==> config.mk <==
export PLATFORM = asap7
export DESIGN_NAME = regfile_dump_tx
export DESIGN_NICKNAME = d
export VERILOG_FILES = /design/src/rtl/narvie_dump_pkg.sv /design/src/rtl/regfile_dump_tx.sv
export SDC_FILE = /design/constraint.sdc
export NUM_CORES = 2
export LEC_CHECK = 0
export ABC_AREA = 0
export BUFFER_PORTS_ARGS = -buffer_cell BUFx4_ASAP7_75t_R
export CORE_MARGIN = 2.5
export CORE_UTILIZATION = 28
export CORNER = TC
export CTS_CLUSTER_DIAMETER = 50
export CTS_CLUSTER_SIZE = 24
export DETAILED_ROUTE_END_ITERATION = 6
export MAX_ROUTING_LAYER = M5
export PLACE_DENSITY = 0.59
export SLEW_MARGIN = 20
export SYNTH_ARGS = -nofsm -noshare
export SYNTH_HDL_FRONTEND = slang
export SYNTH_SLANG_ARGS = --single-unit
==> constraint.sdc <==
# times in ps, capacitances in fF
create_clock -name clk -period 290 [get_ports clk]
set_input_delay 0 -clock clk [delete_from_list [all_inputs] [get_ports clk]]
set_output_delay 0 -clock clk [all_outputs]
set_load 10 [all_outputs]
==> src/rtl/narvie_dump_pkg.sv <==
// Shared definitions for the register-file dump frame, used by the transmitter and by host-side models.
package narvie_dump_pkg;

  typedef enum logic [1:0] {
    IDLE = 2'd0,
    HDR  = 2'd1,
    DATA = 2'd2,
    CSUM = 2'd3
  } dumpState_t;

  localparam logic [7:0] DEFAULT_FRAME_HDR = 8'hA5;

endpackage

==> src/rtl/regfile_dump_tx.sv <==
// Snapshots the flat register-file image and streams it as header, little-endian data bytes, XOR checksum
// over a valid/ready byte link to the UART transmitter.
module regfile_dump_tx
  import narvie_dump_pkg::*;
#(
  parameter int         NUM_REGS  = 32,
  parameter int         XLEN      = 32,
  parameter logic [7:0] FRAME_HDR = DEFAULT_FRAME_HDR
) (
  input  logic                     clk,
  input  logic                     reset,
  input  logic                     dump_req,
  input  logic [NUM_REGS*XLEN-1:0] regfile_port,
  output logic [7:0]               tx_data,
  output logic                     tx_valid,
  input  logic                     tx_ready,
  output logic                     busy,
  output logic                     done
);

  localparam int IMG_W  = NUM_REGS * XLEN;
  localparam int NBYTES = IMG_W / 8;
  localparam int CNT_W  = (NBYTES > 1) ? $clog2(NBYTES) : 1;
  localparam logic [CNT_W-1:0] LAST_BYTE = CNT_W'(NBYTES - 1);

  dumpState_t       state;
  logic [IMG_W-1:0] shadow;
  logic [IMG_W-1:0] shadowNext;
  logic [CNT_W-1:0] byteCnt;
  logic [7:0]       checksum;
  logic             accept;

  // The shadow only ever shifts right, so the byte on the wire is always its lowest byte.
  assign shadowNext = shadow >> 8;
  assign accept     = tx_valid && tx_ready;

  always_ff @(posedge clk or posedge reset) begin
    if (reset) begin
      state    <= IDLE;
      tx_data  <= 8'h00;
      tx_valid <= 1'b0;
      busy     <= 1'b0;
      done     <= 1'b0;
      byteCnt  <= '0;
      checksum <= 8'h00;
    end else begin
      done <= 1'b0;
      unique case (state)
        IDLE: begin
          if (dump_req) begin
            shadow   <= regfile_port;
            checksum <= 8'h00;
            byteCnt  <= '0;
            tx_data  <= FRAME_HDR;
            tx_valid <= 1'b1;
            busy     <= 1'b1;
            state    <= HDR;
          end
        end
        HDR: begin
          if (accept) begin
            tx_data <= shadow[7:0];
            state   <= DATA;
          end
        end
        DATA: begin
          if (accept) begin
            checksum <= checksum ^ tx_data;
            shadow   <= shadowNext;
            // The counter parks on the last index instead of wrapping to zero.
            if (byteCnt == LAST_BYTE) begin
              tx_data <= checksum ^ tx_data;
              state   <= CSUM;
            end else begin
              byteCnt <= byteCnt + 1'b1;
              tx_data <= shadowNext[7:0];
            end
          end
        end
        CSUM: begin
          if (accept) begin
            tx_valid <= 1'b0;
            busy     <= 1'b0;
            done     <= 1'b1;
            state    <= IDLE;
          end
        end
        default: state <= IDLE;
      endcase
    end
  end

endmodule

==> run_summary.xml <==
<?xml version="1.0" encoding="UTF-8"?>
<metrics>
  <group name="status">
    <metric name="violated_checks" unit="">negative hold slack, negative setup slack</metric>
    <metric name="status" unit="">finished with violations</metric>
  </group>
  <group name="pwr">
    <metric name="max_vdd_drop" unit="V">0.00886</metric>
    <metric name="p_comb_share" unit="%">52.9</metric>
    <metric name="p_leak" unit="nW">1090</metric>
    <metric name="p_sw_share" unit="%">34.5</metric>
    <metric name="pwr-share-seq" unit="%">35.0</metric>
    <metric name="clock_power_share" unit="%">12.1</metric>
    <metric name="power_density" unit="nW/um2">23100</metric>
    <metric name="finalPower" unit="mW">26.7</metric>
    <metric name="p_int" unit="mW">17.5</metric>
    <metric name="netSwitchingPower" unit="mW">9.21</metric>
  </group>
  <group name="grt">
    <metric name="grt_start_max_net_pins" unit="">74</metric>
    <metric name="grt_util_m3" unit="%">15.6</metric>
    <metric name="grt_most_used_layer" unit="">M2</metric>
    <metric name="grt_util_all_layers" unit="%">10.6</metric>
    <metric name="final_global_route_overflow_total" unit="">0</metric>
    <metric name="grt_pass1_vias" unit="">54600</metric>
    <metric name="grt_pass1_wl" unit="um">33300</metric>
    <metric name="globalRoutem2Util" unit="%">18.1</metric>
    <metric name="grt_util_m4" unit="%">3.45</metric>
  </group>
  <group name="clocking">
    <metric name="cts-root-buf" unit="">BUFx16f</metric>
    <metric name="worstSkewPairLatency" unit="ps">102</metric>
    <metric name="cts.htree.levels" unit="">2</metric>
    <metric name="tritoncts.num_buffers" unit="">49</metric>
    <metric name="cts_sinks" unit="">1051</metric>
    <metric name="clkTransAtPathRegs" unit="ps">21</metric>
    <metric name="tritoncts" unit="">done</metric>
    <metric name="clockBufferDepth" unit="">3</metric>
  </group>
  <group name="placed_design">
    <metric name="io_buffer_count" unit="">1038</metric>
    <metric name="post-dp-hpwl" unit="um">17700</metric>
    <metric name="gpl.final_weighted_congestion" unit="">0.622</metric>
  </group>
  <group name="synth">
    <metric name="netlist-cell-type-count" unit="">29</metric>
    <metric name="synth.avg_cell_area" unit="um2">0.133</metric>
    <metric name="syn_area" unit="um2">762</metric>
    <metric name="ys_seq_area_share" unit="%">40.5</metric>
    <metric name="asyncSetResetFlopFracSynth" unit="%">2.57</metric>
    <metric name="post_synth_inst_count" unit="">5740</metric>
    <metric name="synthFlopType" unit="">DFFHQNx1</metric>
    <metric name="ys.warnings.count" unit="">2</metric>
    <metric name="synthesized_flop_and_latch_total" unit="">1051</metric>
  </group>
  <group name="setup_path">
    <metric name="timing.critical_path.mode_cell" unit="">BUFx6f</metric>
    <metric name="r2r-start" unit="">busy</metric>
    <metric name="critical_path.max_stage_delay" unit="ps">64</metric>
    <metric name="criticalPathCategory" unit="">reg -&gt; reg</metric>
    <metric name="crit_path_top_delay_cell" unit="">DFFASRHQNx1</metric>
    <metric name="r2r_end" unit="">shadow[145]</metric>
    <metric name="worstPathMaxFanout" unit="">46</metric>
    <metric name="timing.critical_path.required" unit="ps">375</metric>
    <metric name="critPathArrivalTime" unit="ps">413</metric>
    <metric name="cp_cell_sequence" unit="">OR3x1 &gt; AO211x2 &gt; BUFx12f &gt; BUFx6f &gt; BUFx6f &gt; BUFx24 &gt; NAND2x1 &gt; OA21x2</metric>
    <metric name="critPathLaunchType" unit="">register</metric>
    <metric name="setup.reg_to_reg.worst_slack" unit="ps">-38</metric>
    <metric name="worst_setup_path_end_kind" unit="">register</metric>
    <metric name="rr_worst_depth" unit="">8</metric>
  </group>
  <group name="finish">
    <metric name="diodes" unit="">0</metric>
    <metric name="synthToLayoutAreaGrowth" unit="%">51.5</metric>
    <metric name="fin_nets" unit="">11000</metric>
    <metric name="final_layout_size_suffix_gt1_share" unit="%">68.2</metric>
  </group>
  <group name="route">
    <metric name="drt-pass1-iter-count" unit="">4</metric>
    <metric name="number_of_drc_violations_after_detailed_routing" unit="">0</metric>
    <metric name="route.antenna.remaining_nets" unit="">0</metric>
    <metric name="drt-wirelength-per-cell" unit="um">2.49</metric>
    <metric name="via_per_inst" unit="">6.61</metric>
    <metric name="drtIter0Drc" unit="">1270</metric>
    <metric name="wl" unit="um">26300</metric>
    <metric name="vias" unit="">69800</metric>
  </group>
  <group name="timing">
    <metric name="clock_skew" unit="ps">13.3</metric>
    <metric name="drv_slew" unit="">0</metric>
    <metric name="final.hold.worst_slack" unit="ps">-14.6</metric>
    <metric name="fmax" unit="GHz">3.05</metric>
    <metric name="hold_viol" unit="">441</metric>
    <metric name="final_critical_path_setup_slack" unit="ps">-37.9</metric>
    <metric name="slew_headroom" unit="%">65.0</metric>
    <metric name="setup_violations" unit="">974</metric>
    <metric name="post-route-min-period" unit="ps">328</metric>
    <metric name="period_share" unit="%">113</metric>
    <metric name="grt_setup_unrepaired" unit="">true</metric>
    <metric name="finalSetupTns" unit="ps">-14715</metric>
    <metric name="tightestPinTransition" unit="ps">112</metric>
  </group>
  <group name="floorplanning">
    <metric name="row_count" unit="">192</metric>
    <metric name="floorplan.io_pins" unit="">1039</metric>
    <metric name="start_util" unit="%">28.2</metric>
    <metric name="fp.dieArea" unit="um2">3270</metric>
    <metric name="core-area" unit="um2">2700</metric>
    <metric name="die-height" unit="um">57.2</metric>
    <metric name="fp.dieW" unit="um">57.2</metric>
  </group>
  <group name="hold_path">
    <metric name="hold_path_depth" unit="">5</metric>
    <metric name="hp-start" unit="">regfile_port[17]</metric>
    <metric name="class_of_the_worst_hold_path" unit="">in -&gt; reg</metric>
    <metric name="hold-path-endpoint" unit="">shadow[17]</metric>
  </group>
  <group name="run">
    <metric name="drv_cap" unit="">0</metric>
  </group>
</metrics>
layout make-up:
type,count,area [um2]
multi-input combinational,4191,403
clock inverter,1,0.146
tie,27,1.18
inverter,35,1.57
tap,578,16.9
sequential,1051,309
fill,11200,1550
timing repair buffer,4617,401
clock buffer,55,22.4
worst max path at each step:
stage                   from      endpoint  slack, ps
floorplan           state[1]  shadow[1007]          8
global placement    state[1]   shadow[537]        -34
detailed placement  state[1]   shadow[487]        -35
CTS                 state[1]   shadow[300]        -18
global route        state[1]   shadow[496]        -39
finish                  busy   shadow[145]        -38
cell families (layout without fill, tap and decap cells):
family          count (synthesis)  count (layout)  share of synthesized area, %
compound gates               2079            2079                          27.9
buf+inv                       498            4708                          7.20
other cells                     1              27                       0.00574
xor+xnor                        9               9                         0.189
simple gates                 2102            2103                          24.2
flops                        1051            1051                          40.5
power by group through the flow:
stage	Combinational [mW]	Sequential [mW]	Clock [mW]
after floorplan	10.9	9.27	0
after global placement	12.0	9.46	0
after detailed placement	12.1	9.45	0
after CTS	13.2	9.32	3.27
after global routing	14.7	9.47	3.37
final	14.1	9.36	3.23
worst max-delay path, delay by kind of cell (launching register included):
family                 cells  cell delay [ps]
buffers and inverters      4              100
AO/OA/AOI/OAI              2               58
AND/OR/NAND/NOR            2               64
flip-flops                 1               64
layout by cell type (no fill, tap or decap), drive strengths merged, types with 8 or more instances in the layout:
cell / netlist / final
BUF: 463 / 4672
NAND2: 2023 / 2023
OA21: 2018 / 2018
DFFHQN: 1024 / 1024
INV: 35 / 36
AO21: 29 / 29
DFFASRHQN: 27 / 27
TIEHI: 1 / 27
AND3: 21 / 21
OR3: 15 / 15
AOI21: 14 / 14
OR2: 12 / 12
AND2: 9 / 10
AND4: 9 / 9
AO32: 9 / 9
NOR2: 8 / 8
synth_stat cells, types with 2 or more instances:
| master | count | area share [%] |
|---|---|---|
| BUFx4f | 12 | 0.18 |
| AO221x1 | 3 | 0.057 |
| OR4x1 | 3 | 0.040 |
| OR5x1 | 2 | 0.031 |
| AO32x1 | 9 | 0.14 |
| BUFx3 | 30 | 0.34 |
| OR3x1 | 15 | 0.17 |
| BUFx12f | 91 | 3.1 |
| NAND2x1 | 2023 | 23 |
| XOR2x2 | 4 | 0.084 |
| OAI21x1 | 3 | 0.046 |
| INVx1 | 35 | 0.20 |
| NOR2x1 | 8 | 0.092 |
| DFFHQNx1 | 1024 | 39 |
| AND4x1 | 9 | 0.12 |
| OA21x2 | 2018 | 27 |
| XNOR2x2 | 5 | 0.11 |
| AOI21x1 | 14 | 0.21 |
| BUFx2 | 311 | 3.0 |
| OR2x2 | 12 | 0.14 |
| AND2x2 | 9 | 0.10 |
| DFFASRHQNx1 | 27 | 1.3 |
| AO21x1 | 29 | 0.33 |
| BUFx6f | 19 | 0.36 |
| AND3x1 | 21 | 0.24 |
state kept, by name, indices dropped and copies added, names as in the netlist:
name and count:
shadow 1024, checksum 8, tx_data 8, byteCnt 7, state 2, busy 1, done 1
layer usage:
layer,wire length (um),share of wire [%]
M3,12400,47
M5,1520,5.8
M7,0,0
M2,9610,37
M4,2730,10
M6,0,0
per-stage QoR:
step | instances | hold slack (ps) | instance area [um2] | util (%) | worst slack, ps
6_report | 10600 | -14.6 | 1150 | 42.7 | -37.9
5_1_grt | 10600 | -22.8 | 1150 | 42.7 | -38.9
4_1_cts | 8760 | -64.9 | 1020 | 37.6 | -18.1
3_5_place_dp | 7195 | 35.0 | 868 | 32.1 | -34.9
3_3_place_gp | 7195 | 34.7 | 868 | 32.1 | -33.8
2_1_floorplan | 5766 | 10.4 | 763 | - | 7.87
repair_timing:
action / CTS / global route
pin swaps: 11 / 22
setup buffers: 13 / 16
cloned: 35 / 21
endpoints found under the hold margin: 1078 / 1068
endpoints found under the setup margin: 975 / 1019
hold buffers: 1461 / 1760
gates resized for setup: 240 / 113
(Power assumes the default switching activity.)
